This run uses the IHP SG13G2 PDK with a modified .lib file. The gates' delay, capacitance and power values were changed, so the results differ from those of the original IHP SG13G2. The other PDK files (.lef, .gds, wire RC) are unchanged.

==> config.mk <==
export PLATFORM = ihp-sg13g2
export DESIGN_NAME = ps2_key_tracker
export DESIGN_NICKNAME = d
export VERILOG_FILES = /design/src/rtl/ps2_key_tracker.sv
export SDC_FILE = /design/constraint.sdc
export NUM_CORES = 1
export LEC_CHECK = 0
export ABC_CLOCK_PERIOD_IN_PS = 930
export BUFFER_PORTS_ARGS = -buffer_cell sg13g2_buf_2
export CAP_MARGIN = 20
export CORE_MARGIN = 17
export CORE_UTILIZATION = 50
export CTS_BUF_LIST = sg13g2_buf_4
export CTS_CLUSTER_DIAMETER = 40
export CTS_CLUSTER_SIZE = 7
export DETAILED_ROUTE_END_ITERATION = 10
export HOLD_SLACK_MARGIN = 0.15
export LIB_FILES = /design/modified/sg13g2_stdcell_typ_1p20V_25C.lib
export MAX_ROUTING_LAYER = Metal4
export PLACE_DENSITY = 0.84
export SETUP_SLACK_MARGIN = 0.1
export SYNTH_ARGS = -nofsm -noshare
export SYNTH_HDL_FRONTEND = slang
export SYNTH_SLANG_ARGS = --single-unit
==> constraint.sdc <==
create_clock -name CLOCK_50 -period 0.93 [get_ports CLOCK_50]
set_input_delay 0.093 -clock CLOCK_50 [delete_from_list [all_inputs] [get_ports CLOCK_50]]
set_output_delay 0.093 -clock CLOCK_50 [all_outputs]
set_load 0.03 [all_outputs]
==> src/rtl/ps2_key_tracker.sv <==
// rtl/ps2_key_tracker.sv - PS/2 set-2 scancode parser tracking Pong paddle keys and pause
// Decodes make/break/extended sequences and abandons stale prefixes after PREFIX_TIMEOUT cycles.
module ps2_key_tracker #(
    parameter int PREFIX_TIMEOUT = 50000,
    parameter int TW             = 20
) (
    input  logic       CLOCK_50,
    input  logic       reset,
    input  logic [7:0] received_data,
    input  logic       received_data_en,
    output logic       p1_up_held,
    output logic       p1_down_held,
    output logic       p2_up_held,
    output logic       p2_down_held,
    output logic [1:0] p1_move,
    output logic [1:0] p2_move,
    output logic       pause,
    output logic       key_event,
    output logic       timeout_err
);

    typedef enum logic [1:0] {
        IDLE    = 2'd0,
        EXT     = 2'd1,
        BRK     = 2'd2,
        EXT_BRK = 2'd3
    } state_t;

    localparam logic [7:0]    CODE_EXT   = 8'hE0;
    localparam logic [7:0]    CODE_BRK   = 8'hF0;
    localparam logic [7:0]    CODE_W     = 8'h1D;
    localparam logic [7:0]    CODE_S     = 8'h1B;
    localparam logic [7:0]    CODE_SPACE = 8'h29;
    localparam logic [7:0]    CODE_UP    = 8'h75;
    localparam logic [7:0]    CODE_DOWN  = 8'h72;
    localparam logic [TW-1:0] CNT_LAST   = TW'(PREFIX_TIMEOUT - 1);

    state_t        state_q, state_d;
    logic [TW-1:0] cnt_q, cnt_d;

    logic apply, apply_ext, apply_brk;

    logic       p1_up_q, p1_up_d;
    logic       p1_down_q, p1_down_d;
    logic       p2_up_q, p2_up_d;
    logic       p2_down_q, p2_down_d;
    logic [1:0] p1_move_q, p1_move_d;
    logic [1:0] p2_move_q, p2_move_d;
    logic       pause_q, pause_d;
    logic       space_held_q, space_held_d;
    logic       key_event_q, key_event_d;
    logic       timeout_err_q, timeout_err_d;

    function automatic logic [1:0] move_of(input logic up, input logic down);
        if (up && !down) begin
            return 2'b01;
        end else if (down && !up) begin
            return 2'b10;
        end
        return 2'b00;
    endfunction

    always_ff @(posedge CLOCK_50 or posedge reset) begin
        if (reset) begin
            state_q <= IDLE;
            cnt_q   <= '0;
        end else begin
            state_q <= state_d;
            cnt_q   <= cnt_d;
        end
    end

    // A strobe always wins over the timeout, so a byte landing on the last cycle is never lost.
    always_comb begin
        state_d       = state_q;
        cnt_d         = cnt_q;
        timeout_err_d = 1'b0;
        apply         = 1'b0;
        apply_ext     = (state_q == EXT) || (state_q == EXT_BRK);
        apply_brk     = (state_q == BRK) || (state_q == EXT_BRK);
        if (received_data_en) begin
            cnt_d = '0;
            if (received_data == CODE_EXT) begin
                state_d = EXT;
            end else if (received_data == CODE_BRK) begin
                state_d = apply_ext ? EXT_BRK : BRK;
            end else begin
                state_d = IDLE;
                apply   = 1'b1;
            end
        end else if (state_q != IDLE) begin
            if (cnt_q == CNT_LAST) begin
                state_d       = IDLE;
                cnt_d         = '0;
                timeout_err_d = 1'b1;
            end else begin
                cnt_d = cnt_q + TW'(1);
            end
        end else begin
            cnt_d = '0;
        end
    end

    always_comb begin
        p1_up_d      = p1_up_q;
        p1_down_d    = p1_down_q;
        p2_up_d      = p2_up_q;
        p2_down_d    = p2_down_q;
        pause_d      = pause_q;
        space_held_d = space_held_q;
        key_event_d  = 1'b0;
        if (apply) begin
            key_event_d = 1'b1;
            case ({apply_ext, received_data})
                {1'b0, CODE_W}:    p1_up_d   = !apply_brk;
                {1'b0, CODE_S}:    p1_down_d = !apply_brk;
                {1'b1, CODE_UP}:   p2_up_d   = !apply_brk;
                {1'b1, CODE_DOWN}: p2_down_d = !apply_brk;
                {1'b0, CODE_SPACE}: begin
                    if (apply_brk) begin
                        space_held_d = 1'b0;
                    end else if (!space_held_q) begin
                        pause_d      = !pause_q;
                        space_held_d = 1'b1;
                    end
                end
                default: key_event_d = 1'b0;
            endcase
        end
        p1_move_d = move_of(p1_up_d, p1_down_d);
        p2_move_d = move_of(p2_up_d, p2_down_d);
    end

    always_ff @(posedge CLOCK_50 or posedge reset) begin
        if (reset) begin
            p1_up_q       <= 1'b0;
            p1_down_q     <= 1'b0;
            p2_up_q       <= 1'b0;
            p2_down_q     <= 1'b0;
            p1_move_q     <= 2'b00;
            p2_move_q     <= 2'b00;
            pause_q       <= 1'b0;
            space_held_q  <= 1'b0;
            key_event_q   <= 1'b0;
            timeout_err_q <= 1'b0;
        end else begin
            p1_up_q       <= p1_up_d;
            p1_down_q     <= p1_down_d;
            p2_up_q       <= p2_up_d;
            p2_down_q     <= p2_down_d;
            p1_move_q     <= p1_move_d;
            p2_move_q     <= p2_move_d;
            pause_q       <= pause_d;
            space_held_q  <= space_held_d;
            key_event_q   <= key_event_d;
            timeout_err_q <= timeout_err_d;
        end
    end

    assign p1_up_held   = p1_up_q;
    assign p1_down_held = p1_down_q;
    assign p2_up_held   = p2_up_q;
    assign p2_down_held = p2_down_q;
    assign p1_move      = p1_move_q;
    assign p2_move      = p2_move_q;
    assign pause        = pause_q;
    assign key_event    = key_event_q;
    assign timeout_err  = timeout_err_q;

endmodule

==> ihp-sg13g2_excerpts/config.mk <==
# Excerpt of ihp-sg13g2/config.mk
# The design's config.mk overrides what is set with ?=.
export DONT_USE_CELLS += \
sg13g2_lgcp_1 \
sg13g2_sighold \
sg13g2_slgcp_1 \
sg13g2_dfrbp_2
export MIN_ROUTING_LAYER    ?= Metal2
export MAX_ROUTING_LAYER    ?= Metal5
==> ihp-sg13g2_excerpts/tech.lef <==
# Excerpt of ihp-sg13g2/lef/sg13g2_tech.lef
LAYER Metal1
  TYPE ROUTING ;
  DIRECTION HORIZONTAL ;
  PITCH 0.42 ;
  WIDTH 0.16 ;
END Metal1
LAYER Metal2
  TYPE ROUTING ;
  DIRECTION VERTICAL ;
  PITCH 0.48 ;
  WIDTH 0.20 ;
END Metal2
LAYER Metal3
  TYPE ROUTING ;
  DIRECTION HORIZONTAL ;
  PITCH 0.42 ;
  WIDTH 0.20 ;
END Metal3
LAYER Metal4
  TYPE ROUTING ;
  DIRECTION VERTICAL ;
  PITCH 0.48 ;
  WIDTH 0.20 ;
END Metal4
LAYER Metal5
  TYPE ROUTING ;
  DIRECTION HORIZONTAL ;
  PITCH 0.42 ;
  WIDTH 0.20 ;
END Metal5
# Excerpt of ihp-sg13g2/lef/sg13g2_stdcell.lef
SITE CoreSite
  CLASS CORE ;
  SIZE 0.48 BY 3.78 ;
END CoreSite
==> ihp-sg13g2_excerpts/setRC.tcl <==
# Excerpt of ihp-sg13g2/setRC.tcl
# kohm/um and pF/um, for estimates until the routed wires are extracted.
set_layer_rc -layer Metal2 -resistance 2.53519E-03 -capacitance 1.69121E-04
set_layer_rc -layer Metal3 -resistance 1.54329E-03 -capacitance 1.82832E-04
set_layer_rc -layer Metal4 -resistance 6.31424E-04 -capacitance 1.66454E-04
set_layer_rc -layer Metal5 -resistance 6.84051E-04 -capacitance 8.57431E-05
set_wire_rc -signal -resistance 2.07259E-03 -capacitance 1.73072E-04
set_wire_rc -clock -resistance 2.48603E-03 -capacitance 1.44812E-04
==> ihp-sg13g2_excerpts/modified/cells.lib <==
/* Modified .lib (not the original IHP SG13G2 values) */
/* An excerpt, not the whole library; the values are the modified ones that the flow read. It holds,
   for a selection of cell families, the type with the most total area after synthesis of the first
   run. Some cells of the worst setup path after layout of the first run are included. Delay tables
   are given for some arcs of that path, cut to the rows and columns near its slews and loads. Of an
   arc's conditions, only those that set its delay on the path are kept. The other tables are
   samples, cut to their first index points. Everything else is left out. */
/* /design/modified/sg13g2_stdcell_typ_1p20V_25C.lib (modified) */
library (sg13g2_stdcell_typ_1p20V_25C) {
  delay_model : table_lookup;
  capacitive_load_unit (1,pf);
  leakage_power_unit : "1pW";
  time_unit : "1ns";
  voltage_unit : "1V";
  nom_voltage : 1.2;
  power_lut_template (POWER_7x7ds1) {
    variable_1 : input_transition_time;
    variable_2 : total_output_net_capacitance;
  }
  lu_table_template (TIMING_DELAY_7x7ds1) {
    variable_1 : input_net_transition;
    variable_2 : total_output_net_capacitance;
  }
  power_lut_template (passive_POWER_7x1ds1) {
    variable_1 : input_transition_time;
  }
  cell (sg13g2_a221oi_1) {
    area : 14.5152;
    cell_leakage_power : 413.583;
    pin (Y) {
      direction : "output";
      function : "!((A1*A2)+(B1*B2)+C1)";
      max_capacitance : 0.3;
      timing () {
        related_pin : "A1";
        timing_sense : negative_unate;
        timing_type : combinational;
        when : "(A2 * B1 * !B2 * !C1)";
        cell_rise (TIMING_DELAY_7x7ds1) {
          index_1 ("0.0186, 0.0966, 0.174");
          index_2 ("0.001, 0.0234, 0.039");
          values ( \
            "0.0875678, 0.252027, 0.364835", \
            "0.110812, 0.276996, 0.390085", \
            "0.126945, 0.295817, 0.409146" \
          );
        }
      }
    }
    pin (A1) {
      direction : "input";
      capacitance : 0.00302588;
      rise_capacitance : 0.00300008;
      fall_capacitance : 0.00305169;
    }
    pin (A2) {
      direction : "input";
      capacitance : 0.00306252;
      rise_capacitance : 0.00311178;
      fall_capacitance : 0.00301327;
    }
    pin (B1) {
      direction : "input";
      capacitance : 0.00298302;
      rise_capacitance : 0.00297453;
      fall_capacitance : 0.00299151;
    }
    pin (B2) {
      direction : "input";
      capacitance : 0.003081;
      rise_capacitance : 0.00314695;
      fall_capacitance : 0.00301506;
    }
    pin (C1) {
      direction : "input";
      capacitance : 0.00291302;
      rise_capacitance : 0.00299204;
      fall_capacitance : 0.002834;
    }
  }
  cell (sg13g2_and4_1) {
    area : 14.5152;
    cell_leakage_power : 273.436;
    pin (X) {
      direction : "output";
      function : "(A*B*C*D)";
      max_capacitance : 0.3;
      timing () {
        related_pin : "A";
        timing_sense : positive_unate;
        timing_type : combinational;
        cell_rise (TIMING_DELAY_7x7ds1) {
          index_1 ("0.0186, 0.0966");
          index_2 ("0.001, 0.0234, 0.039");
          values ( \
            "0.0557537, 0.0963585, 0.118687", \
            "0.0704914, 0.111432, 0.133721" \
          );
        }
      }
    }
    pin (A) {
      direction : "input";
      capacitance : 0.00263044;
      rise_capacitance : 0.0026156;
      fall_capacitance : 0.00264529;
    }
    pin (B) {
      direction : "input";
      capacitance : 0.00277033;
      rise_capacitance : 0.00280859;
      fall_capacitance : 0.00273205;
    }
    pin (C) {
      direction : "input";
      capacitance : 0.00276522;
      rise_capacitance : 0.00281382;
      fall_capacitance : 0.00271663;
    }
    pin (D) {
      direction : "input";
      capacitance : 0.00277406;
      rise_capacitance : 0.00283313;
      fall_capacitance : 0.00271497;
    }
  }
  cell (sg13g2_buf_1) {
    area : 7.2576;
    cell_leakage_power : 131.277;
    pin (X) {
      direction : "output";
      function : "A";
      max_capacitance : 0.3;
      timing () {
        related_pin : "A";
        timing_sense : positive_unate;
        timing_type : combinational;
        cell_rise (TIMING_DELAY_7x7ds1) {
          index_1 ("0.174, 0.3294");
          index_2 ("0.001, 0.0234");
          values ( \
            "0.0851062, 0.140039", \
            "0.108985, 0.166217" \
          );
        }
      }
    }
    pin (A) {
      direction : "input";
      capacitance : 0.00219549;
      rise_capacitance : 0.00222395;
      fall_capacitance : 0.00216703;
    }
  }
  cell (sg13g2_dfrbpq_1) {
    area : 48.9888;
    cell_leakage_power : 663.671;
    pin (Q) {
      direction : "output";
      function : "IQ";
      max_capacitance : 0.3;
      timing () {
        related_pin : "CLK";
        timing_sense : non_unate;
        timing_type : rising_edge;
        cell_fall (TIMING_DELAY_7x7ds1) {
          index_1 ("0.0186, 0.0966");
          index_2 ("0.001, 0.0234, 0.039");
          values ( \
            "0.0894853, 0.121288, 0.141364", \
            "0.111299, 0.143175, 0.16333" \
          );
        }
      }
    }
    pin (CLK) {
      direction : "input";
      capacitance : 0.00310204;
      rise_capacitance : 0.00332567;
      fall_capacitance : 0.00284114;
      internal_power () {
        rise_power (passive_POWER_7x1ds1) {
          index_1 ("0.0186, 0.0966");
          values ( \
            "0.00695948, 0.00671611" \
          );
        }
      }
    }
    pin (D) {
      direction : "input";
      capacitance : 0.00158997;
      rise_capacitance : 0.00157867;
      fall_capacitance : 0.00160129;
    }
    pin (RESET_B) {
      direction : "input";
      capacitance : 0.00569706;
      rise_capacitance : 0.00570818;
      fall_capacitance : 0.00568779;
    }
    ff (IQ,IQN) {
      clear : "RESET_B'";
      clocked_on : "CLK";
      next_state : "D";
    }
  }
  cell (sg13g2_inv_1) {
    area : 5.4432;
    cell_leakage_power : 73.7137;
    pin (Y) {
      direction : "output";
      function : "!(A)";
      max_capacitance : 0.3;
      timing () {
        related_pin : "A";
        timing_sense : negative_unate;
        timing_type : combinational;
        cell_fall (TIMING_DELAY_7x7ds1) {
          index_1 ("0.0186, 0.0966");
          index_2 ("0.001, 0.0234");
          values ( \
            "0.0163047, 0.0591615", \
            "0.032541, 0.096637" \
          );
        }
      }
    }
    pin (A) {
      direction : "input";
      capacitance : 0.0030395;
      rise_capacitance : 0.00309435;
      fall_capacitance : 0.00298465;
    }
  }
  cell (sg13g2_nand2b_1) {
    area : 9.072;
    cell_leakage_power : 154.342;
    pin (Y) {
      direction : "output";
      function : "!(!A_N*B)";
      max_capacitance : 0.3;
      timing () {
        related_pin : "A_N";
        timing_sense : positive_unate;
        timing_type : combinational;
        cell_fall (TIMING_DELAY_7x7ds1) {
          index_1 ("0.0186, 0.0966");
          index_2 ("0.001, 0.0234");
          values ( \
            "0.0313252, 0.079343", \
            "0.0474291, 0.0957435" \
          );
        }
      }
    }
    pin (A_N) {
      direction : "input";
      capacitance : 0.00266819;
      rise_capacitance : 0.0027038;
      fall_capacitance : 0.00263259;
    }
    pin (B) {
      direction : "input";
      capacitance : 0.00360019;
      rise_capacitance : 0.00374101;
      fall_capacitance : 0.00345938;
    }
  }
  cell (sg13g2_nor2_1) {
    area : 7.2576;
    cell_leakage_power : 170.822;
    pin (Y) {
      direction : "output";
      function : "!(A+B)";
      max_capacitance : 0.3;
      internal_power () {
        related_pin : "B";
        rise_power (POWER_7x7ds1) {
          index_1 ("0.0186, 0.0966");
          index_2 ("0.001, 0.0234, 0.039");
          values ( \
            "0.00244761, 0.00290542, 0.00290816", \
            "0.00235621, 0.00262787, 0.00266679" \
          );
        }
      }
    }
    pin (A) {
      direction : "input";
      capacitance : 0.00361841;
      rise_capacitance : 0.00358449;
      fall_capacitance : 0.00365232;
    }
    pin (B) {
      direction : "input";
      capacitance : 0.00347368;
      rise_capacitance : 0.0035614;
      fall_capacitance : 0.00338595;
    }
  }
  cell (sg13g2_nor4_1) {
    area : 10.8864;
    pin (Y) {
      direction : "output";
      function : "!(A+B+C+D)";
      max_capacitance : 0.3;
      timing () {
        related_pin : "A";
        timing_sense : negative_unate;
        timing_type : combinational;
        cell_rise (TIMING_DELAY_7x7ds1) {
          index_1 ("0.0186, 0.0966, 0.174");
          index_2 ("0.001, 0.0234");
          values ( \
            "0.0984895, 0.325212", \
            "0.119987, 0.347372", \
            "0.13431, 0.363785" \
          );
        }
      }
    }
    pin (A) {
      direction : "input";
      capacitance : 0.00355423;
      rise_capacitance : 0.00351336;
      fall_capacitance : 0.0035951;
    }
    pin (B) {
      direction : "input";
      capacitance : 0.00357357;
      rise_capacitance : 0.00356271;
      fall_capacitance : 0.00358442;
    }
    pin (C) {
      direction : "input";
      capacitance : 0.00353707;
      rise_capacitance : 0.00355354;
      fall_capacitance : 0.00352059;
    }
    pin (D) {
      direction : "input";
      capacitance : 0.00337078;
      rise_capacitance : 0.00348011;
      fall_capacitance : 0.00326147;
    }
  }
  cell (sg13g2_o21ai_1) {
    area : 9.072;
    cell_leakage_power : 253.28;
    pin (Y) {
      direction : "output";
      function : "!((A1+A2)*B1)";
      max_capacitance : 0.3;
      timing () {
        related_pin : "A2";
        timing_sense : negative_unate;
        timing_type : combinational;
        cell_fall (TIMING_DELAY_7x7ds1) {
          index_1 ("0.0186, 0.0966, 0.174");
          index_2 ("0.001, 0.0234, 0.039");
          values ( \
            "0.019268, 0.0654998, 0.0969514", \
            "0.0306571, 0.0826831, 0.114541", \
            "0.0368829, 0.0968495, 0.130217" \
          );
        }
      }
    }
    pin (A1) {
      direction : "input";
      capacitance : 0.00320297;
      rise_capacitance : 0.00329097;
      fall_capacitance : 0.00311497;
    }
    pin (A2) {
      direction : "input";
      capacitance : 0.00317357;
      rise_capacitance : 0.00335116;
      fall_capacitance : 0.00299598;
    }
    pin (B1) {
      direction : "input";
      capacitance : 0.00304915;
      rise_capacitance : 0.00313464;
      fall_capacitance : 0.00296366;
    }
  }
  cell (sg13g2_or2_1) {
    area : 9.072;
    cell_leakage_power : 296.429;
    pin (X) {
      direction : "output";
      function : "(A+B)";
      max_capacitance : 0.3;
      timing () {
        related_pin : "A";
        timing_sense : positive_unate;
        timing_type : combinational;
        cell_rise (TIMING_DELAY_7x7ds1) {
          index_1 ("0.0186, 0.0966");
          index_2 ("0.001, 0.0234");
          values ( \
            "0.0496027, 0.10766", \
            "0.0823068, 0.140825" \
          );
        }
      }
    }
    pin (A) {
      direction : "input";
      capacitance : 0.00254281;
      rise_capacitance : 0.00253308;
      fall_capacitance : 0.00255254;
    }
    pin (B) {
      direction : "input";
      capacitance : 0.00236603;
      rise_capacitance : 0.00241943;
      fall_capacitance : 0.00231263;
    }
  }
  cell (sg13g2_xnor2_1) {
    area : 14.5152;
    cell_leakage_power : 387.586;
    pin (Y) {
      direction : "output";
      function : "!(A^B)";
      max_capacitance : 0.3;
      timing () {
        related_pin : "A";
        timing_sense : non_unate;
        timing_type : combinational;
        cell_rise (TIMING_DELAY_7x7ds1) {
          index_1 ("0.0186, 0.0966");
          index_2 ("0.001, 0.0234, 0.039");
          values ( \
            "0.0310058, 0.106257, 0.157518", \
            "0.0467045, 0.124592, 0.176061" \
          );
        }
      }
      internal_power () {
        related_pin : "B";
        rise_power (POWER_7x7ds1) {
          index_1 ("0.0186, 0.0966");
          index_2 ("0.001, 0.0234, 0.039");
          values ( \
            "0.00517053, 0.00514904, 0.00503173", \
            "0.00495136, 0.00505383, 0.00502893" \
          );
        }
      }
    }
    pin (A) {
      direction : "input";
      capacitance : 0.00567801;
      rise_capacitance : 0.00571153;
      fall_capacitance : 0.00564449;
    }
    pin (B) {
      direction : "input";
      capacitance : 0.00513919;
      rise_capacitance : 0.00516071;
      fall_capacitance : 0.00511768;
    }
  }
}
The following results are with the modified .lib, not the original.
# After elaboration in Yosys (flattened, before gate mapping)
# Cells that the tools add are included.
# classes
eq_ne	11
mux	36
add_sub_neg	1
n_bitwise	2
n_reduce_logical	19
# op_table
op	n
$mux 20	3
$mux 1	22
$mux 2	11
$add 20x1->20 const B	1
$eq 20x16->1 const B	1
$eq 9x5->1 const B	2
$eq 9x9->1 const B	2
$eq 8x8->1 const B	2
$eq 9x6->1 const B	1
$logic_not 1->1	6
$reduce_bool 2->1	3
$reduce_or 5->1	1
$eq 2x2->1 const B	2
$logic_and 1x1->1	4
$reduce_and 2->1	2
$reduce_and 4->1	1
$eq 2x1->1 const B	1
$logic_or 1x1->1	2
$not 1->1	2
# word_totals
register_bits	34
input_bits	11
word_cells	81

# Longest topological paths before layout
# Gate-level depths: netlist of the first run.
# depth
depth_word	10
mapped_depth	6

# Worst setup path before layout of the first run
# Ideal clock, no wire load.
# synth_timing
kind	reg-to-reg
from	register cnt_q[0]
to	register cnt_q[19]
arrival_ns	0.719
path_stages_with_launch	7
slack_ns	0.141
period_less_slack_ns	0.789
path_buffers	0
setup_ns	0.069
cell_sequence	dfrbpq_1 -> nand4_1 -> nor4_2 -> nand3_1 -> nor3_2 -> xnor2_1 -> nor2_1
# synth_between
elab_chain_len	4
elab_cells_between_ends	5
classes_between	1 x add/sub; 1 x eq/ne; 3 x mux
# synth_rtl
element	line_no	rtl
from (decl)	39	logic [TW-1:0] cnt_q, cnt_d;
from (signal assigned)	69	cnt_q <= cnt_d;
$add 20x1->20 or $eq 20x16->1 (tied branches)	97, 92	
$mux 20 (*)	92	if (cnt_q == CNT_LAST) begin
$mux 20 (*)	91	end else if (state_q != IDLE) begin
$mux 20 (*)	81	if (received_data_en) begin
via cnt_d[19]	39	
# The timed path passes the listed nets; every way through them passes the cells marked *.
# A chain may end at the register's enable or synchronous reset.

# Worst setup path after layout of the first run
# layout_timing
from	register state_q[0]
to	register p1_move_q[0] (netlist: p1_move[0])
# layout_between
elab_chain_len	10
elab_cells_between_ends	20
classes_between	5 x eq/ne; 8 x mux; 7 x reduce/logical
# layout_rtl
element	line_no	rtl
from (decl)	38	state_t state_q, state_d;
from (signal assigned)	68	state_q <= state_d;
$eq 2x1->1 (tied with other cells)	79	apply_ext = (state_q == EXT) || (state_q == EXT_BRK);
$logic_or 1x1->1, on equally long branches	79, 80	
$eq 9x5->1 or $logic_not 1->1 (tied branches)	114, 115, 116	
$mux 1	114	case ({apply_ext, received_data})
$mux 1	112	if (apply) begin
$logic_not 1->1	57	end else if (down && !up) begin
$logic_and 1x1->1	57	
$mux 1	57	
$mux 1	55	if (up && !down) begin
$mux 2 (*)	60	return 2'b00;
via p1_move_d[0]	47	logic [1:0] p1_move_q, p1_move_d;
to (signal assigned)	151	p1_move_q <= p1_move_d;
to (decl)	47	
# Marked as above.

# Cells and area after synthesis of the first run, for the excerpt's cell types
# synth_cells_by_type
lib_cell	n	area_um2
dfrbpq_1	34	1665.6
nor2_1	29	210.5
xnor2_1	11	159.7
nand2b_1	14	127.0
o21ai_1	13	117.9
nor4_1	6	65.3
inv_1	9	49.0
a221oi_1	2	29.0
buf_1	4	29.0
or2_1	2	18.1
and4_1	1	14.5
types not in the excerpt (13)	68	693.1
total	193	3178.8

# Worst setup path after layout of the first run, arc by arc
# Loads are pin plus wire capacitance. Wire resistance can move a delay away from a plain table lookup.
# layout_launch
kind	reg-to-reg
launch_clk_at_ns	0.1714
# layout_path_arcs
lib_cell	arc	edges	wire_delay_in_ns	in_slew_ns	load_pF	cell_delay_ns	t_out_ns
dfrbpq_1	CLK -> Q	rise -> fall	0.0000	0.0327	0.0194	0.1194	0.2908
nand2b_1	A_N -> Y	fall -> fall	0.0002	0.0390	0.0159	0.0674	0.3584
nor4_1	A -> Y	fall -> rise	0.0002	0.0510	0.0144	0.2432	0.6018
buf_1	A -> X	rise -> rise	0.0001	0.2453	0.0110	0.1209	0.7228
o21ai_1	A2 -> Y	rise -> fall	0.0001	0.0480	0.0070	0.0364	0.7593
a221oi_1	A1 -> Y	fall -> rise	0.0001	0.0337	0.0034	0.1101	0.8695
inv_1	A -> Y	rise -> fall	0.0000	0.0936	0.0026	0.0365	0.9060
# layout_capture
arrival_ns	0.9060
required_time_ns	1.0384
slack_ns	0.1324

The following results are with the modified .lib, not the original.
==> results of run 1 <==
area by class of cell:
| type | count | area (um^2) | share of cell area [%] |
|---|---|---|---|
| Clock buffer | 9 | 131 | 3.47 |
| Clock inverter | 6 | 32.7 | 0.867 |
| Inverter | 9 | 49.0 | 1.30 |
| Multi-Input combinational cell | 146 | 1440 | 38.3 |
| Sequential cell | 34 | 1670 | 44.2 |
| Timing Repair Buffer | 45 | 445 | 11.8 |
cells by family (layout without fill, tap and decap cells):
logic type / count (synthesis) / count (layout) / synth area share, %
flops: 34 / 34 / 52.4
simple gates: 109 / 109 / 30.8
xor+xnor: 20 / 20 / 9.13
compound gates: 17 / 17 / 5.19
buf+inv: 13 / 69 / 2.45
per-layer routing:
layer	global-route usage (%)	vias up	part of all wire, %	wire (um)
Metal1	-	788	-	-
Metal5	-	-	0	0
Metal3	8.54	27	39	2000
Metal4	0	0	2.4	120
Metal2	15.9	638	59	2990
worst max-delay path, stage by stage (launching register included):
cell	delay, ns
dfrbpq_1	0.12
nand2b_1	0.07
nor4_1	0.24
buf_1	0.12
o21ai_1	0.04
a221oi_1	0.11
inv_1	0.04
what timing repair did:
| item | CTS | global route |
|---|---|---|
| hold buffers | 7 | 1 |
| endpoints found under the setup margin | 0 | 10 |
| setup buffers | 0 | 3 |
| endpoints found under the hold margin | 12 | 2 |
| resized for setup | 0 | 2 |
through the flow:
| stage | total power [mW] | setup slack (ns) | instance area [um^2] | hold slack, ns | cells |
|---|---|---|---|---|---|
| floorplan | 1.35 | 0.141 | 3180 | 0.143 | 193 |
| global placement | 1.40 | 0.134 | 3440 | 0.148 | 223 |
| detailed placement | 1.41 | 0.112 | 3440 | 0.152 | 223 |
| CTS | 2.19 | 0.115 | 3720 | 0.124 | 245 |
| global route | 2.26 | 0.0877 | 3760 | 0.137 | 249 |
| finish | 2.17 | 0.132 | 3760 | 0.140 | 249 |
worst paths after layout:
path / start / cells after the start / end / slack (ns)
max in group asynchronous: reset / 3 / p2_down_held / 0.52
min in group asynchronous: reset / 2 / cnt_q[7] / 0.19
min reg2reg: pause / 1 / pause / 0.15
min: received_data[1] / 5 / p1_down_held / 0.14
max reg2reg: state_q[0] / 6 / p1_move[0] / 0.13
max: state_q[0] / 6 / p1_move[0] / 0.13
state kept, by name, indices dropped and copies added, names as in the netlist:
register      cells
cnt_q            20
p1_move           2
p2_move           2
state_q           2
key_event         1
p1_down_held      1
p1_up_held        1
p2_down_held      1
p2_up_held        1
pause             1
space_held_q      1
timeout_err       1
where the power goes:
part           switching (mW)  internal (mW)
clock network           0.366          0.393
logic                  0.0771         0.0567
registers              0.0115           1.26
total                   0.455           1.71
placed cells by master (no fill, tap or decap):
master and n:
nand3_1 11, nand2_1 17, xor2_1 9, or3_1 1
or4_1 1, nor2b_1 8, buf_2 25, nor4_1 6
a221oi_1 2, and2_1 1, a21oi_1 2, nand3b_1 3
inv_1 15, dfrbpq_1 34, buf_1 12, nand4_1 6
and4_1 1, nor3_2 3, nand2b_1 14, nor2_1 29
o21ai_1 13, nor3_1 5, nor4_2 1, buf_4 9
xnor2_1 11, or2_1 2, dlygate4sd3_1 8
==> impl_metrics.csv, run 1 <==
group,metric,value,unit
power,power.leakage,264,nW
timing,min_period,0.798,ns
synth,syn_area_per_cell,16.5,um^2
clocking,clk_latency,0.17,ns
floorplan,core_area,5990,um^2
clocking,clkTransAtPathRegs,0.03,ns
setup_path,cp-end-kind,"register",
timing,tightest_slew,0.245,ns
synth,synth_cells,193,
floorplan,die_w,114,um
clocking,htree_num_levels,3,
power,max-vdd-ir-drop,2860,uV
clocking,cts_sinks,34,
synth,synthesis.nets,204,
timing,finalHoldViolations,0,
floorplan,dieArea,12900,um^2
clocking,cts_max_path_buffers,2,
run_status,status,"completed",
route,finalWirelength,5110,um
grt,grt_pass1_vias,1433,
synth,ys_seq_elements,34,
cells_and_area,fin_nets,256,
grt,grt_pass1_wl,8410,um
route,vias,1453,
route,drc,0,
timing,finClkSkew,0.00384,ns
timing,rsz0062_at_grt,"true",
floorplan,initial_utilization,53.1,%
setup_path,required,1.04,ns
clocking,cts_buffers,9,
clocking,cts_root_buffer,"buf_4",
power,cellPowerDensity,576,nW/um^2
synth,yosys-top-cells-count,"dfrbpq_1 (34), nor2_1 (29), nand2_1 (17), nand2b_1 (14), o21ai_1 (13)",
timing,max_freq,1.25,GHz
synth,synth_ff_type,"dfrbpq_1",
synth,ys_types,24,
synth,synth_top_area_cell,"dfrbpq_1",
route,wl_per_cell,20.5,um
cells_and_area,layout-drive-gt1-share,15.3,%
timing,slew_violations,0,
worst_hold_path,hp-class,"input port to register",
synth,netlist.area_leader.share,52.4,%
floorplan,tapCellCount,0,
route,viasPerCell,5.84,
floorplan,io_pins,22,
grt,grt.overflow.total,0,
timing,fanout_violations,0,
route,drtIter0Drc,72,
setup_path,crit_type,"register to register",
timing,maxSlewHeadroom,90.2,%
flow_run,maxCapViolCount,0,
cells_and_area,final_core_util,62.9,%
grt,antenna_found_initial,0,
placement,dp_hpwl,3680,um
floorplan,die_height,114,um
route,firstDrtPassIters,4,
synth,yosys-top-cells-area,"dfrbpq_1 (52%), nor2_1 (6.6%), xnor2_1 (5.0%)",
clocking,cts_tree,"done",
setup_path,cp.arrival,0.91,ns
synth,synth.cell_area,3180,um^2
synth,yosysWarnings,1,
timing,fin_crit_sh,85.8,%
synth,synth.most_common_cell,"dfrbpq_1",
setup_path,critPathLaunchType,"register",
synth,ys_seq_area_share,52.4,%
grt,track_usage,8.18,%
placement,port_buffers,21,
setup_path,cp_max_fo,5,
grt,grt_max_degree,9,
placement,gp_congestion,0.625,
floorplan,rows,20,
route,ant_nets,0,
cells_and_area,fillers,303,
timing,setup_viol,0,
cells_and_area,syn_to_final_growth,18.4,%
cells_and_area,diodes,0,
timing,tns,0,ns
Note: power is estimated with default switching activity, not from simulation.
==> run 2, diff against run 1 <==
CORE_UTILIZATION = 35   (was 50)
PLACE_DENSITY = 0.65   (was 0.84)
The following results are with the modified .lib, not the original.
==> run 2 against run 1 <==
  * Critical path type is now input port to register
  * Largest power group unchanged
  * Register-to-register slack better by 0.05 ns
  * Flip-flop and latch count stayed put
  * Power is 0.41% higher
  * First-iteration DRC count is 5.6% lower
  * Die area is 29% higher
  * Sequential share of layout area hardly changed
  * Critical path depth is 1 higher
  * Utilization is 19 points lower
  * Cell area hardly changed
  * Via count is 2.1% lower
  * Critical endpoint is now pause
  * Worst hold slack worse by 0.032 ns
  * Largest cell class unchanged
  * Clock power hardly changed
==> impl_metrics.csv, run 2 (synthesis gave the netlist of run 1 again) <==
group,metric,value,unit
setup_path,cp.arrival,0.88,ns
floorplan,core_area,8580,um^2
worst_hold_path,whs_path_depth,4,
power,cellPowerDensity,578,nW/um^2
setup_path,cp-end-kind,"register",
clocking,cts_buffers,9,
grt,grt.overflow.total,0,
setup_path,setup.reg_to_reg.worst_slack,0.18,ns
route,firstDrtPassIters,4,
cells_and_area,layout-drive-gt1-share,16.7,%
worst_hold_path,hold_end,"state_q[1]",
cells_and_area,diodes,0,
clocking,clkTransAtPathRegs,0.03,ns
timing,rsz0062_at_grt,"false",
floorplan,io_pins,22,
floorplan,rows,24,
clocking,cts_root_buffer,"buf_4",
timing,fanout_violations,0,
route,vias,1422,
route,dr_wl_metal3,2140,um
setup_path,critPathLaunchType,"input port",
grt,grt_pass1_vias,1437,
floorplan,dieArea,16700,um^2
route,finalWirelength,5070,um
route,viasPerCell,5.78,
timing,min_period,0.771,ns
setup_path,cp_cell_sequence,"buf_2 > dlygate4sd3_1 > nand4_1 > nand2_1 > or2_1 > nor3_2 > xor2_1",
route,wl_metal2,2880,um
cells_and_area,largest_register_ffs,20,
timing,max_freq,1.30,GHz
setup_path,r2r_cells,7,
setup_path,crit_type,"input port to register",
cells_and_area,final_common_cell,"dfrbpq_1",
floorplan,die_w,129,um
setup_path,slowest_delay,0.33,ns
clocking,htree_num_levels,3,
cells_and_area,final_core_util,43.9,%
route,ant_nets,0,
setup_path,slowest_stage,"dlygate4sd3_1",
timing,tns,0,ns
grt,track_usage,6.47,%
clocking,clk_latency,0.18,ns
power,power.leakage,539,nW
power,max-vdd-ir-drop,5240,uV
cells_and_area,final_cell_mix,"dfrbpq_1 (34), nor2_1 (29), buf_2 (23), nand2_1 (17), inv_1 (15)",
clocking,cts_max_path_buffers,2,
placement,port_buffers,21,
route,metal4_length,47,um
cells_and_area,syn_to_final_growth,18.5,%
timing,maxSlewHeadroom,92.5,%
grt,grt_max_degree,9,
flow_run,maxCapViolCount,0,
route,drtIter0Drc,68,
setup_path,required,1.04,ns
setup_path,r2r_end,"p1_move[1]",
timing,finClkSkew,0.00367,ns
placement,dp_hpwl,3800,um
timing,tightest_slew,0.189,ns
cells_and_area,largest-register,"cnt_q",
worst_hold_path,hp-class,"input port to register",
floorplan,die_height,129,um
timing,fin_crit_sh,82.9,%
worst_hold_path,hp-start,"received_data[3]",
clocking,cts_hold_buf,6,
setup_path,rr_startpoint,"state_q[0]",
timing,finalHoldViolations,0,
timing,fin_hold_ws,0.108,ns
floorplan,tapCellCount,0,
timing,slew_violations,0,
grt,antenna_found_initial,0,
clocking,cts_sinks,34,
route,wl_per_cell,20.6,um
floorplan,initial_utilization,37.1,%
clocking,cts_tree,"done",
run_status,status,"completed",
route,drc,0,
cells_and_area,fillers,533,
cells_and_area,fin_nets,253,
timing,setup_viol,0,
placement,gp_congestion,0.626,
setup_path,cp_max_fo,6,
grt,grt_pass1_wl,8420,um
-- run 2: cell type report --
| cell class | count | area [um^2] | share of cell area (%) |
|---|---|---|---|
| sequential | 34 | 1670 | 44.2 |
| inverter | 9 | 49.0 | 1.30 |
| multi-input combinational | 146 | 1450 | 38.5 |
| clock inverter | 6 | 32.7 | 0.867 |
| clock buffer | 9 | 131 | 3.47 |
| timing repair buffer | 42 | 439 | 11.7 |
-- run 2: per-stage QoR --
| stage | total power [mW] | cells | instance area (um^2) | setup slack (ns) |
|---|---|---|---|---|
| detailed placement | 1.42 | 223 | 3460 | 0.122 |
| finish | 2.18 | 246 | 3770 | 0.159 |
| global placement | 1.41 | 223 | 3460 | 0.137 |
| global route | 2.28 | 246 | 3770 | 0.0947 |
| floorplan | 1.35 | 193 | 3180 | 0.141 |
| CTS | 2.21 | 244 | 3720 | 0.106 |
-- run 2: worst max path at each step --
stage,endpoint,slack (ns),from
4_1_cts,cnt_q[9],0.11,cnt_q[0]
2_1_floorplan,cnt_q[19],0.14,cnt_q[0]
5_1_grt,cnt_q[19],0.09,cnt_q[0]
3_5_place_dp,p1_move[0],0.12,received_data[7]
3_3_place_gp,p1_move[1],0.14,received_data[7]
6_report,pause,0.16,received_data[5]
-- run 2: timing repair --
| action | CTS | global route |
|---|---|---|
| endpoints found under the hold margin | 12 | 2 |
| setup endpoints to repair | 0 | 13 |
| setup buffers | 0 | 2 |
| gates resized for setup | 0 | 2 |
-- run 2: where the power goes --
group	total [mW]	switching [mW]	internal (mW)
combinational	0.140	0.0776	0.0621
sequential	1.28	0.0120	1.26
clock	0.761	0.369	0.392
-- run 2: per-layer routing --
| metal | up-vias | global-route usage, % | part of all wire, % |
|---|---|---|---|
| Metal1 | 779 | - | - |
| Metal2 | 631 | 12.0 | 57 |
| Metal3 | 12 | 7.19 | 42 |
| Metal4 | 0 | 0 | 0.93 |
| Metal5 | - | - | 0 |
-- run 2: worst max-delay path, delay by kind of cell --
family,cells,cell delay [ns]
xor gates and xnor gates,1,0.06
buffers and inverters,2,0.38
and+or+nand+nor,4,0.35
==> run 3, diff against run 2 <==
ABC_AREA = 1   (was not set)
ABC_CLOCK_PERIOD_IN_PS = 800   (was 930)
clock period = 0.8 ns   (was 0.93 ns; I/O delays follow)
The following results are with the modified .lib, not the original.
==> run 3 against run 2 <==
  * The run now ends with setup timing unresolved
  * Clock skew is 0.0017 ns higher
  * Synthesized cell count is 6.7% higher
  * Wire length is 12% higher
  * Sequential share of layout area is 2.0 points lower
  * Non-clock buffer count is 35 higher
  * Critical endpoint is now cnt_q[8]
  * Largest cell class unchanged
  * Largest power group unchanged
==> impl_metrics.csv, run 3 <==
group,metric,value,unit
flow_run,maxCapViolCount,0,
setup_path,cp-end-kind,"register",
route,finalWirelength,5680,um
clocking,htree_num_levels,3,
timing,setup_viol,1,
placement,gp_congestion,0.639,
timing,max_freq,1.25,GHz
floorplan,rows,24,
route,drc,0,
grt,grt_max_degree,9,
synth,synth_cells,206,
synth,synth_ff_type,"dfrbpq_1",
synth,yosysWarnings,1,
floorplan,tapCellCount,0,
timing,min_period,0.801,ns
grt,track_usage,6.88,%
cells_and_area,largest_register_ffs,20,
placement,dp_hpwl,3770,um
floorplan,initial_utilization,36.2,%
timing,finClkSkew,0.00539,ns
grt,grt_pass1_vias,1588,
cells_and_area,fillers,518,
synth,syn_area_per_cell,14.8,um^2
timing,finalHoldViolations,0,
timing,fanout_violations,0,
cells_and_area,final_common_cell,"inv_1",
placement,port_buffers,21,
setup_path,critPathLaunchType,"register",
setup_path,critPathBufInv,7,
floorplan,io_pins,22,
setup_path,required,0.91,ns
route,drtIter0Drc,82,
timing,final.setup.worst_slack,-0.00117,ns
route,wl_per_cell,19.1,um
worst_hold_path,hp-start,"received_data_en",
setup_path,slowest_delay,0.11,ns
timing,tightest_slew,0.199,ns
floorplan,core_area,8400,um^2
cells_and_area,layout-drive-gt1-share,20.1,%
setup_path,rr_startpoint,"cnt_q[0]",
cells_and_area,final_cell_area,3950,um^2
clocking,cts_sinks,34,
setup_path,critPathLaunch,"cnt_q[0]",
route,ant_nets,0,
synth,synth.cell_area,3040,um^2
setup_path,slowest_stage,"dfrbpq_2",
setup_path,cpMostUsedCell,"buf_1",
floorplan,dieArea,16200,um^2
floorplan,die_height,127,um
cells_and_area,syn_to_final_growth,29.9,%
clocking,clkTransAtPathRegs,0.04,ns
setup_path,cp_cell_sequence,"and2_2 > nand4_1 > inv_1 > nand4_1 > buf_1 > buf_1 > buf_1 > buf_1 > buf_2 > nand2_2 > nand3_1 > inv_1",
clocking,cts_root_buffer,"buf_4",
timing,fin_crit_sh,100,%
route,firstDrtPassIters,4,
clocking,clk_latency,0.17,ns
floorplan,die_w,127,um
grt,grt.overflow.total,0,
synth,synth.most_common_cell,"inv_1",
setup_path,crit_type,"register to register",
timing,rsz0062_at_grt,"true",
power,max-vdd-ir-drop,10000,uV
clocking,cts_tree,"done",
synth,netlist.area_leader.share,54.7,%
synth,yosys-top-cells-area,"dfrbpq_1 (55%), inv_1 (8.8%), nand2_1 (6.9%)",
synth,yosys-top-cells-count,"inv_1 (49), dfrbpq_1 (34), nand2_1 (29), nand3_1 (23), nand4_1 (14)",
clocking,cts_buffers,9,
setup_path,r2r_cells,12,
power,power.leakage,493,nW
synth,synthesis.nets,217,
worst_hold_path,hp-class,"input port to register",
run_status,violations,"setup timing",
setup_path,cp.arrival,0.91,ns
clocking,cts_max_path_buffers,2,
placement,place_ws,0.0352,ns
synth,ys_seq_elements,34,
cells_and_area,fin_nets,304,
power,cellPowerDensity,638,nW/um^2
setup_path,setup.reg_to_reg.worst_slack,-0.001,ns
cells_and_area,diodes,0,
setup_path,r2r_end,"cnt_q[8]",
grt,grt_pass1_wl,8850,um
setup_path,crit_family,"buffers and inverters",
worst_hold_path,whs_path_depth,5,
run_status,status,"finished with violations",
synth,synth_top_area_cell,"dfrbpq_1",
placement,place_area,3330,um^2
timing,maxSlewHeadroom,92.1,%
synth,ys_types,21,
setup_path,cp_max_fo,4,
cells_and_area,largest-register,"cnt_q",
route,viasPerCell,5.44,
synth,ys_seq_area_share,54.7,%
timing,slew_violations,0,
route,vias,1621,
worst_hold_path,hold_end,"key_event",
grt,antenna_found_initial,0,
cells_and_area,final_cell_mix,"inv_1 (52), buf_1 (40), dfrbpq_1 (31), buf_2 (28)",
==> run 3: area by class of cell <==
cell class / instances / area (um^2) / area share, %
clock buffers: 9 / 131 / 3.30
clock inverters: 7 / 38.1 / 0.964
inverters: 55 / 321 / 8.12
multi-input cells: 116 / 1100 / 27.9
flip-flops and latches: 34 / 1670 / 42.3
repair buffers: 77 / 691 / 17.5
==> run 3: how the worst max path moves through the flow <==
stage                      end  depth (start not counted)
finish                cnt_q[8]                         12
global route         cnt_q[19]                         12
CTS                  cnt_q[17]                         12
detailed placement  p2_move[1]                          7
global placement    p2_move[1]                          7
floorplan            cnt_q[19]                         12
==> run 3: cells by family after synthesis <==
logic type	after synthesis	share of synthesized area (%)
and+or+nand+nor	101	29.2
buffers and inverters	56	10.7
DFF	34	54.7
AOI/OAI and AO/OA	12	3.76
muxes	2	1.19
xor gates and xnor gates	1	0.477
==> run 3: worst register-to-register path: cells and delay by family (launching register included) <==
kind,cells,stage delay (ns)
buf+inv,7,0.37
flops,1,0.11
simple gates,5,0.26
==> run 3: report_power, final <==
group,switching [mW],total (mW),internal (mW)
combinational,0.0895,0.154,0.0649
clock,0.432,0.892,0.459
sequential,0.00693,1.48,1.47
total,0.529,2.52,1.99
==> run 3: stage by stage <==
step / setup TNS, ns / hold WS, ns / std cells / utilization, % / power (mW)
finish: -0.00117 / 0.129 / 298 / 47.0 / 2.52
global route: -0.394 / 0.146 / 298 / 47.0 / 2.64
CTS: 0 / 0.0299 / 281 / 44.0 / 2.53
detailed placement: 0 / 0.150 / 240 / 39.6 / 1.62
global placement: 0 / 0.148 / 240 / 39.6 / 1.62
floorplan: 0 / 0.139 / 206 / - / 1.56
==> run 3: per-layer routing <==
layer / GRT usage, % / share of wire, % / wire length [um]
Metal3: 7.70 / 40 / 2260
Metal5: - / 0 / 0
Metal4: 0 / 5.5 / 314
Metal2: 12.7 / 55 / 3100
==> run 3: repair_timing <==
item / CTS / global route
endpoints found under the hold margin: 13 / 9
endpoints found under the setup margin: 7 / 21
setup buffers: 23 / 10
pin swaps: 0 / 10
hold buffers: 2 / 7
resized for setup: 4 / 18
